==> config.mk <==
export PLATFORM = asap7
export DESIGN_NAME = score_uart_tx
export DESIGN_NICKNAME = d
export VERILOG_FILES = /design/src/rtl/score_uart_tx.sv
export SDC_FILE = /design/constraint.sdc
export NUM_CORES = 1
export LEC_CHECK = 0
export BUFFER_PORTS_ARGS = -buffer_cell BUFx4_ASAP7_75t_R
export CAP_MARGIN = 20
export CORE_AREA = 1.5 1.5 19.5 19.7
export CORNER = WC
export DETAILED_ROUTE_END_ITERATION = 7
export DIE_AREA = 0 0 21 21.2
export PLACE_DENSITY_LB_ADDON = 0.2
export SETUP_SLACK_MARGIN = 5.0
export SYNTH_ARGS = -nofsm -noshare
export SYNTH_HDL_FRONTEND = slang
export SYNTH_SLANG_ARGS = --single-unit
==> constraint.sdc <==
# times in ps, capacitances in fF
create_clock -name clk -period 770 [get_ports clk]
set_input_delay 115.5 -clock clk [delete_from_list [all_inputs] [get_ports clk]]
set_output_delay 115.5 -clock clk [all_outputs]
set_load 0.5 [all_outputs]
==> src/rtl/score_uart_tx.sv <==
// Reports a 32-bit score as decimal ASCII followed by CR LF over an 8N1 UART.
// Binary-to-BCD uses a 32-step double-dabble; leading zeros are dropped before sending.

module score_uart_tx_dab (
  input  logic [3:0] d,
  output logic [3:0] q
);
  assign q = (d >= 4'd5) ? d + 4'd3 : d;
endmodule

module score_uart_tx #(
  parameter int CLK_HZ = 250000000,
  parameter int BAUD   = 115200
) (
  input  logic        clk,
  input  logic        rst_n,
  input  logic [31:0] score,
  input  logic        start,
  output logic        busy,
  output logic        done,
  output logic        tx
);
  localparam int CPB  = CLK_HZ / BAUD;
  localparam int CW   = (CPB > 1) ? $clog2(CPB) : 1;
  localparam int NDIG = 10;

  typedef enum logic [2:0] {IDLE, CONVERT, SELECT, START_BIT, DATA, STOP_BIT} state_t;

  state_t                      state;
  logic [31:0]                 bin;
  logic [NDIG-1:0][3:0]        bcd;
  logic [NDIG-1:0][3:0]        bcd_adj;
  logic [4*NDIG-1:0]           bcd_flat;
  logic [4:0]                  step;
  logic [CW-1:0]               cnt;
  logic [2:0]                  bitn;
  logic [3:0]                  bidx;
  logic [3:0]                  ndig;
  logic [3:0]                  nd_sel;
  logic [7:0]                  sh;
  logic                        fin;
  logic                        bit_end;

  // One +3 corrector per BCD digit, all applied before the shared shift.
  for (genvar g = 0; g < NDIG; g++) begin : g_dab
    score_uart_tx_dab u_dab (.d(bcd[g]), .q(bcd_adj[g]));
  end

  assign bcd_flat = bcd_adj;
  assign bit_end  = (cnt == CW'(CPB - 1));

  // Number of significant digits; a zero value still prints one digit.
  always_comb begin
    nd_sel = 4'd1;
    for (int i = 0; i < NDIG; i++)
      if (bcd[i] != 4'd0) nd_sel = 4'(i + 1);
  end

  function automatic logic [7:0] byte_at(input logic [3:0] k, input logic [3:0] nd,
                                         input logic [NDIG-1:0][3:0] d);
    logic [3:0] i;
    logic [7:0] b;
    i = 4'd0;
    b = 8'h0A;
    if (k < nd) begin
      i = nd - k - 4'd1;
      b = 8'h30 + {4'h0, d[i]};
    end else if (k == nd) begin
      b = 8'h0D;
    end
    return b;
  endfunction

  // tx/done/busy are registered off the current state, so the line lags the
  // state by one clock; accepting only with busy low keeps start ignored
  // until the done pulse has actually appeared.
  always_ff @(posedge clk or negedge rst_n) begin
    if (!rst_n) begin
      state <= IDLE;
      bin   <= '0;
      bcd   <= '0;
      step  <= '0;
      cnt   <= '0;
      bitn  <= '0;
      bidx  <= '0;
      ndig  <= '0;
      sh    <= '0;
      fin   <= 1'b0;
      busy  <= 1'b0;
      done  <= 1'b0;
      tx    <= 1'b1;
    end else begin
      fin  <= 1'b0;
      done <= fin;
      if (fin) busy <= 1'b0;

      case (state)
        START_BIT: tx <= 1'b0;
        DATA:      tx <= sh[0];
        default:   tx <= 1'b1;
      endcase

      case (state)
        IDLE: begin
          if (start && !busy) begin
            bin   <= score;
            bcd   <= '0;
            step  <= '0;
            busy  <= 1'b1;
            state <= CONVERT;
          end
        end
        CONVERT: begin
          bcd  <= {bcd_flat[4*NDIG-2:0], bin[31]};
          bin  <= {bin[30:0], 1'b0};
          step <= step + 5'd1;
          if (step == 5'd31) state <= SELECT;
        end
        SELECT: begin
          ndig  <= nd_sel;
          bidx  <= '0;
          sh    <= byte_at(4'd0, nd_sel, bcd);
          cnt   <= '0;
          state <= START_BIT;
        end
        START_BIT: begin
          if (bit_end) begin
            cnt   <= '0;
            bitn  <= '0;
            state <= DATA;
          end else begin
            cnt <= cnt + CW'(1);
          end
        end
        DATA: begin
          if (bit_end) begin
            cnt  <= '0;
            sh   <= {1'b0, sh[7:1]};
            bitn <= bitn + 3'd1;
            if (bitn == 3'd7) state <= STOP_BIT;
          end else begin
            cnt <= cnt + CW'(1);
          end
        end
        STOP_BIT: begin
          if (bit_end) begin
            cnt <= '0;
            if (bidx == ndig + 4'd1) begin
              bidx  <= '0;
              fin   <= 1'b1;
              state <= IDLE;
            end else begin
              bidx  <= bidx + 4'd1;
              sh    <= byte_at(bidx + 4'd1, ndig, bcd);
              state <= START_BIT;
            end
          end else begin
            cnt <= cnt + CW'(1);
          end
        end
        default: state <= IDLE;
      endcase
    end
  end
endmodule

**Word-level counts from Yosys, hierarchy flattened**

Cells that the tools add are included.

- Flip-flop bits (word level): 115
- Input bits: 35
- Word-level logic and storage cells: 157

- Add/sub/neg operators: 20
- $lt $le $gt $ge: 14
- Equal/unequal tests: 17
- Multiplexer cells: 60
- Reduce and logical (&&, ||, !) cells: 24

Operators with widths:

| cell | number |
|---|---|
| 2-to-1 mux 4 bit | 20 |
| one-hot mux 40 bit (2 select lines) | 1 |
| one-hot mux 32 bit (2 select lines) | 1 |
| greater-or-equal comparator 4 x 3 -> 1 bit, second input constant | 10 |
| 2-to-1 mux 40 bit | 1 |
| adder 4 x 2 -> 4 bit, second input constant | 9 |
| nonzero test 4 bit | 9 |
| 2-to-1 mux 3 bit | 11 |
| binary-select mux 4 bit (select 4 bit) | 2 |
| 2-to-1 mux 32 bit | 1 |
| 2-to-1 mux 8 bit | 3 |
| one-hot mux 12 bit (2 select lines) | 1 |
| one-hot mux 8 bit (3 select lines) | 1 |
| one-hot mux 3 bit (6 select lines) | 1 |
| adder 6 x 4 -> 7 bit, first input constant | 2 |
| 2-to-1 mux 7 bit | 2 |
| != test 2 bit, second input constant | 7 |
| adder 12 x 1 -> 12 bit, second input constant | 1 |
| equality test 12 bit, second input constant | 1 |
| 2-to-1 mux 12 bit | 1 |
| less-than comparator 4 x 5 -> 1 bit, second input constant | 2 |
| one-hot mux 5 bit (2 select lines) | 1 |
| equality test 3 bit, second input constant | 3 |
| adder 4 x 1 -> 4 bit, second input constant | 2 |
| 28 further kinds | 42 |

**Depth between registers and ports, before layout**

Gate-level depths: netlist (run 1).

- Depth after elaboration: 16
- Depth in mapped cells: 14
- Mapped depth without buffers: 12

**Cells and area by module**

From an unflattened synthesis (run 1), not the netlist that was laid out.

- Cell total of the unflattened synthesis: 847
- Area total of the unflattened synthesis: 112.951 µm²

Modules (own cells, without submodules):

| module | times used | cells an instance | area an instance (µm²) | seq. area each (µm²) |
|---|---|---|---|---|
| score_uart_tx | 1 | 717 | 100.121 | 42.836 |
| score_uart_tx_dab | 10 | 13 | 1.283 | 0.000 |

**Least setup slack after synthesis (run 1)**

Ideal clock, no wire load.

- Path type: register to register
- From: reg bidx[1]
- To: reg sh[0]
- Library setup time: 33.0 ps
- Data arrival time: 733.7 ps
- Data required time: 737.0 ps
- Slack: 3.3 ps
- Stages on the path, launching flop included: 14
- Buffers on the path: 1
- Clock period less this slack: 766.7 ps
- Cells stage by stage: DFFASRHQNx1 > XOR2x2 > INVx1 > FAx1 > INVx1 > FAx1 > INVx1 > OA211x2 > OR3x1 > OA211x2 > OAI22x1 > OR5x1 > OA211x2 > BUFx3

- Longest elaborated chain between the ends: 10

RTL lines:

| what | line | source |
|---|---|---|
| from (decl) | 37 | `logic [3:0] bidx;` |
| from (signal assigned) | 153 | `bidx <= bidx + 4'd1;` |
| adder 4 x 1 -> 4 bit | 154 | `sh <= byte_at(bidx + 4'd1, ndig, bcd);` |
| subtractor 4 bit | 66 | `i = nd - k - 4'd1;` |
| subtractor 4 x 1 -> 4 bit | 66 |  |
| binary-select mux 4 bit (select 4 bit) | 67 | `b = 8'h30 + {4'h0, d[i]};` |
| 2-to-1 mux 4 bit (implied by the code) | 67 |  |
| adder 6 x 4 -> 7 bit | 67 |  |
| 2-to-1 mux 7 bit | 65 | `if (k < nd) begin` |
| 2-to-1 mux 8 bit | 148 | `if (bidx == ndig + 4'd1) begin` |
| 2-to-1 mux 8 bit | 146 | `if (bit_end) begin` |
| one-hot mux 8 bit (3 select lines) | 103 | `case (state)` |
| to (signal assigned) | 122 | `sh <= byte_at(4'd0, nd_sel, bcd);` |
| to (signal assigned) | 138 | `sh <= {1'b0, sh[7:1]};` |
| to (signal assigned) | 154 |  |
| to (decl) | 40 | `logic [7:0] sh;` |

Several ways; a longest one is shown, not always the timed one. The select of a mux whose other input is x is not followed.
A chain may end at the register's enable or synchronous reset.

**Final worst setup path (run 1)**

Same ends and word-level chain as after synthesis.

==> impl_metrics.csv, run 1 <==
group,metric,value,unit
timing,totalNegativeSetupSlack,0,ps
power_and_ir_drop,p_seq_share,26.3,%
timing,finalClockSkew,7.70,ps
run,maxCapViolCount,0,
run_status,status,"finished clean",
cts,cts_tree,"built",
setup_path,cp_max_fo,6,
floorplan,die_x,21,µm
synth,postSynthCellCount,834,
placed_design,io_buffers,37,
setup_path,regToRegSetupSlack,44,ps
routing,m2_length,1010,µm
routing,route.m4.wl,138,µm
layout,drive_gt1_share,28.7,%
power_and_ir_drop,power.density,7780,nW/µm²
layout,multi_input_area,59.5,µm²
power_and_ir_drop,clkPwrFrac,16.2,%
placed_design,placed_area,120,µm²
setup_path,startpoint_type,"register",
synth,seq_area_frac_synth,38.5,%
grt,m2_usage,15.7,%
grt,grt_overflow,0,
timing,finalWorstSetupSlack,44.0,ps
synth,netlist_area,111,µm²
cts,cts_hold_buf,0,
synth,yosysWarnings,1,
cts,path_clk_slew,22,ps
routing,final_antenna_net_count,0,
floorplan,core_area,320,µm²
grt,grt_pass1_wl,3690,µm
cts,numCtsBuffers,17,
grt,grt_pass1_vias,7226,
grt,use_m4,2.13,%
grt,grt.busiest_layer,"M2",
layout,fin_cells,1100,
cts,postCtsSetupRepairBufs,0,
setup_path,r2r-end,"sh[0]$_DFFE_PN0P_",
routing,drc,0,
floorplan,die_h,21.2,µm
setup_path,r2r-start,"bidx[1]$_DFFE_PN0P_",
placed_design,dp_hpwl,1610,µm
cts,cts_buffer_depth,2,
placed_design,dpl.cell_count,1068,
floorplan,io_pins,38,
synth,ys_top_cells_by_count,"DFFASRHQNx1 (113), NAND2x1 (91), AO21x1 (83)",
cts,ctsResizeCount,0,
cts,htreeDepth,4,
synth,yosysMostFrequentCell,"DFFASRHQNx1",
power_and_ir_drop,p_int,0.562,mW
synth,async_flop_share,100,%
setup_path,crit_type,"register to register",
layout,register_area,42.8,µm²
timing,hold_violations,0,
power_and_ir_drop,power_leakage,1250,nW
routing,routed_wl,2310,µm
timing,finalSetupViolCount,0,
setup_path,cp.arrival,819,ps
grt,grt_max_degree,74,
power_and_ir_drop,power,0.976,mW
layout,num_antenna_cells,0,
synth,synthTopCellsByArea,"DFFASRHQNx1 (39%), OA211x2 (8.6%), NAND2x1 (7.2%)",
grt,grtUsagem3,12.3,%
timing,fmax,1.38,GHz
power_and_ir_drop,ir_worst_vdd,0.00241,V
setup_path,endpoint_kind,"register",
cts,cts_sinks,113,
synth,synth-seq-cells,113,
routing,vias,7945,
routing,m3_length,1130,µm
setup_path,ff2ff_path_depth,13,
floorplan,initial_utilization,34.7,%
cts,cts-root-buf,"BUFx4",
layout,fill_cells,1684,
synth,ys_types,34,
timing,final.min_clock_period,726,ps
timing,slew_headroom,23.9,%
placed_design,gp_congestion,0.567,
routing,drtIter0Drc,174,
power_and_ir_drop,p_sw,0.413,mW
grt,grt_use_total,6.46,%
floorplan,die-area,445,µm²
layout,final_cell_area,126,µm²
min_path,hold_path_class,"input pin to asynchronous set/reset pin",
floorplan,rows,66,
routing,dr.pass1.iters,3,
power_and_ir_drop,combPwrFrac,57.4,%
timing,rsz0062_at_grt,"false",
cts,clock_latency,126,ps
layout,nets,992,
timing,post-route-period-util,94.3,%
routing,viasPerCell,7.22,
routing,wl_per_cell,2.10,µm
synth,synth_top_flop_cell,"DFFASRHQNx1",
synth,yosysTopAreaCell,"DFFASRHQNx1",
synth,synth_top_area_share,38.5,%
power_and_ir_drop,p_sw_share,42.3,%
placed_design,post-place-ws,52.4,ps
layout,area_delta_synth_final,12.9,%
setup_path,required,863,ps
timing,final_max_slew_viol_count,0,
synth,avgSynthCellArea,0.133,µm²
timing,worst_pin_slew,243,ps
[worst max-delay path, stage by stage (launching register included)]
cell and delay, ps:
DFFASRHQNx1 122, XOR2x2 73, INVx2 16, FAx1 46, INVx1 36, FAx1 58
BUFx2 51, INVx1 25, OA211x2 57, OR3x1 45, OA211x2 55, OAI22x1 26
OR5x1 43, OA211x2 39
[per-layer routing]
metal / vias up / part of all wire, %
M5: 0 / 1.6
M1: 3031 / -
M7: - / 0
M2: 4587 / 44
M3: 293 / 49
M4: 34 / 6.0
M6: 0 / 0
[stage by stage]
step	hold slack, ps	utilization (%)
global placement	78.4	37.5
finish	17.4	39.2
CTS	14.9	39.2
floorplan	72.7	-
detailed placement	77.5	37.5
global route	12.3	39.2
[kinds of logic (layout without fill, tap and decap cells)]
group	after synthesis	count (layout)	share of synthesized area [%]
compound gates	295	295	29.1
simple gates	255	255	20.5
buf+inv	143	165	7.93
flops	113	113	38.5
xor+xnor	23	23	3.32
fa+ha+maj	4	4	0.603
other cells	1	113	0.0393
[sequential cells by signal, summed over array words and instances (netlist names)]
register  flops
cnt          12
busy          1
bcd          40
bitn          3
tx            1
done          1
bidx          4
fin           1
ndig          4
state         3
bin          32
step          5
sh            6
[cell usage in the layout, fill, tap and decap left out, types with 3 or more instances in the layout]
| master | synthesis | final |
|---|---|---|
| OA21x2 | 26 | 26 |
| BUFx4 | 0 | 37 |
| DFFASRHQNx1 | 113 | 113 |
| OA211x2 | 82 | 82 |
| AND5x1 | 3 | 3 |
| INVx1 | 67 | 66 |
| AND4x1 | 12 | 12 |
| AOI21x1 | 36 | 36 |
| AO21x1 | 83 | 83 |
| BUFx2 | 66 | 23 |
| AO32x1 | 9 | 9 |
| OAI22x1 | 13 | 13 |
| TIEHIx1 | 1 | 113 |
| OAI21x1 | 35 | 35 |
| NOR2x1 | 34 | 34 |
| XNOR2x2 | 17 | 17 |
| BUFx5 | 0 | 6 |
| AO22x1 | 5 | 5 |
| NAND2x1 | 91 | 91 |
| AND2x2 | 30 | 30 |
| OR4x1 | 3 | 3 |
| INVx5 | 0 | 5 |
| AND3x1 | 25 | 25 |
| BUFx10 | 0 | 19 |
| OR3x1 | 41 | 41 |
| OR2x2 | 13 | 13 |
| XOR2x2 | 6 | 6 |
[cell type report]
class | instances | share of cell area (%)
timing repair buffer | 66 | 4.89
multi-input combinational | 577 | 47.4
clock buffer | 20 | 3.17
tap | 132 | 3.07
inverter | 67 | 2.35
tie | 113 | 3.94
sequential | 113 | 34.1
clock inverter | 12 | 1.10
[power groups by stage]
stage	Sequential [mW]	Clock [mW]	Combinational, mW
floorplan	0.237	0	0.533
global placement	0.259	0	0.560
detailed placement	0.259	0	0.561
CTS	0.257	0.161	0.563
global route	0.262	0.167	0.593
finish	0.257	0.159	0.561
[worst max path at each step]
stage	start	endpoint	slack [ps]
2_1_floorplan	bidx[0]$_DFFE_PN0P_	sh[0]$_DFFE_PN0P_	5
3_3_place_gp	bidx[1]$_DFFE_PN0P_	sh[0]$_DFFE_PN0P_	51
3_5_place_dp	bidx[1]$_DFFE_PN0P_	sh[0]$_DFFE_PN0P_	52
4_1_cts	bidx[1]$_DFFE_PN0P_	sh[0]$_DFFE_PN0P_	44
5_1_grt	bidx[1]$_DFFE_PN0P_	sh[0]$_DFFE_PN0P_	16
6_report	bidx[1]$_DFFE_PN0P_	sh[0]$_DFFE_PN0P_	44
No activity file was read; power rests on OpenSTA's default activity.
==> inputs of run 2 (changes only) <==
CTS_BUF_LIST = BUFx4_ASAP7_75t_R BUFx8_ASAP7_75t_R   (was unset)
TNS_END_PERCENT = 100   (was unset)
==> run 2 against run 1 <==
  * Count of clock-buffer cells in the layout shrank 3
  * Hold slack gained 8.5 ps
  * Register-to-register slack is essentially flat
  * Sequential power is essentially flat
  * Die area is the same
  * Non-clock buffer count is the same
  * Clock power shrank 19%
  * Via count shrank 0.50%
  * Critical endpoint unchanged
  * Largest cell class unchanged
  * Highest routed layer unchanged
==> impl_metrics.csv, run 2 (synthesis results as in run 1) <==
group,metric,value,unit
timing,final_max_slew_viol_count,0,
cts,postCtsSetupRepairBufs,0,
setup_path,worstSetupStartpoint,"bidx[1]$_DFFE_PN0P_",
cts,clock_latency,116,ps
routing,routed_wl,2310,µm
cts,cts_sinks,113,
cts,cts_hold_buf,0,
setup_path,required,854,ps
floorplan,initial_utilization,34.7,%
floorplan,die-area,445,µm²
cts,cts-root-buf,"BUFx4",
setup_path,cp.arrival,811,ps
timing,totalNegativeSetupSlack,0,ps
run,maxCapViolCount,0,
power_and_ir_drop,ir_worst_vdd,0.00240,V
placed_design,placed_area,120,µm²
timing,slew_headroom,22.9,%
routing,final_antenna_net_count,0,
layout,area_delta_synth_final,12.1,%
setup_path,cp_max_fo,6,
timing,hold_violations,0,
timing,post-route-period-util,94.4,%
timing,finalClockSkew,7.43,ps
grt,grt_pass1_wl,3690,µm
setup_path,r2r-start,"bidx[1]$_DFFE_PN0P_",
timing,worst_pin_slew,247,ps
routing,drc,0,
timing,finalSetupViolCount,0,
grt,grt_use_total,6.44,%
setup_path,max_stage_delay,123,ps
min_path,hold_path_class,"input pin to asynchronous set/reset pin",
placed_design,dp_hpwl,1610,µm
grt,grt_max_degree,74,
power_and_ir_drop,p_seq_share,27.1,%
cts,htreeDepth,4,
setup_path,ff2ff_path_depth,13,
layout,num_antenna_cells,0,
routing,viasPerCell,7.19,
placed_design,io_buffers,37,
placed_design,post-place-ws,52.4,ps
power_and_ir_drop,p_int,0.535,mW
cts,cts_tree,"built",
setup_path,cp_top_family,"compound AO/OA/AOI/OAI gates",
power_and_ir_drop,clkPwrFrac,13.6,%
grt,grt_overflow,0,
power_and_ir_drop,power,0.947,mW
timing,finalWorstSetupSlack,43.0,ps
setup_path,cp_slowest_cell,"DFFASRHQNx1",
layout,reg_top3,"bcd: 40 flops, bin: 32 flops, cnt: 12 flops",
routing,dr.pass1.iters,4,
timing,fmax,1.38,GHz
grt,grt_pass1_vias,7229,
power_and_ir_drop,p_sw,0.410,mW
power_and_ir_drop,power.density,7590,nW/µm²
routing,drtIter0Drc,188,
routing,wl_per_cell,2.10,µm
layout,final_cell_mix,"DFFASRHQNx1 (113), TIEHIx1 (113), NAND2x1 (91), AO21x1 (83), OA211x2 (82)",
setup_path,cp_num_buf_inv,4,
cts,path_clk_slew,24,ps
layout,regMostFlops,"bcd",
setup_path,crit_type,"register to register",
setup_path,cpMostUsedCell,"OA211x2",
routing,vias,7905,
power_and_ir_drop,power_leakage,1230,nW
placed_design,gp_congestion,0.567,
timing,hold_ws,25.9,ps
layout,final_cell_area,125,µm²
floorplan,die_x,21,µm
cts,numCtsBuffers,17,
setup_path,startpoint_type,"register",
cts,ctsResizeCount,0,
floorplan,die_h,21.2,µm
layout,largest_reg_flops,40,
floorplan,core_area,320,µm²
floorplan,rows,66,
power_and_ir_drop,combPwrFrac,59.3,%
floorplan,io_pins,38,
setup_path,crit_chain,"XOR2x2, INVx2, FAx1, INVx1, FAx1, BUFx2, INVx1, OA211x2, OR3x1, OA211x2, OAI22x1, OR5x1, OA211x2",
setup_path,cp.depth,13,
run_status,status,"finished clean",
layout,nets,992,
timing,rsz0062_at_grt,"false",
timing,final.min_clock_period,727,ps
setup_path,endpoint_kind,"register",
power_and_ir_drop,p_sw_share,43.3,%
cts,cts_buffer_depth,2,
layout,drive_gt1_share,28.7,%
[run 2: final cells by class]
cell class | instances | area (µm²)
inverters | 67 | 2.95
multi-input cells | 577 | 59.5
clock inverters | 15 | 1.56
repair buffers | 66 | 6.14
flip-flops and latches | 113 | 42.8
well taps | 132 | 3.85
clock buffers | 17 | 2.90
fillers | 1684 | 196
tie cells | 113 | 4.94
[run 2: stage by stage]
stage | instances | util (%)
2_1_floorplan | 946 | -
3_3_place_gp | 1068 | 37.5
3_5_place_dp | 1068 | 37.5
4_1_cts | 1100 | 38.9
5_1_grt | 1100 | 38.9
6_report | 1100 | 38.9
[run 2: path summary, 6_finish.rpt]
kind / endpoint / slack [ps]
max: sh[0]$_DFFE_PN0P_ / 43
min: bin[26]$_DFFE_PN0P_ / 26
max reg2reg: sh[0]$_DFFE_PN0P_ / 43
min reg2reg: done$_DFF_PN0_ / 71
max in group asynchronous: bcd[31]$_DFFE_PN0P_ / 565
min in group clk: bin[0]$_DFFE_PN0P_ / 60
[run 2: worst register-to-register path: stages, from the launching register on]
cell and delay [ps]:
DFFASRHQNx1 123, XOR2x2 74, INVx2 16, FAx1 46
INVx1 36, FAx1 58, BUFx2 51, INVx1 26
OA211x2 57, OR3x1 45, OA211x2 55, OAI22x1 27
OR5x1 43, OA211x2 39
[run 2: per-layer routing]
layer / up-vias / wire length (µm) / global-route usage (%)
M1: 3031 / - / -
M2: 4578 / 1020 / 15.7
M3: 263 / 1120 / 12.3
M4: 33 / 129 / 1.87
M5: 0 / 42 / 1.65
M6: 0 / 0 / 0
M7: - / 0 / 0
[run 2: power by group through the flow]
stage | Clock [mW] | Combinational (mW) | Sequential [mW]
after floorplan | 0 | 0.533 | 0.237
after global placement | 0 | 0.560 | 0.259
after detailed placement | 0 | 0.561 | 0.259
after CTS | 0.132 | 0.563 | 0.257
after global routing | 0.137 | 0.593 | 0.262
final | 0.129 | 0.561 | 0.257
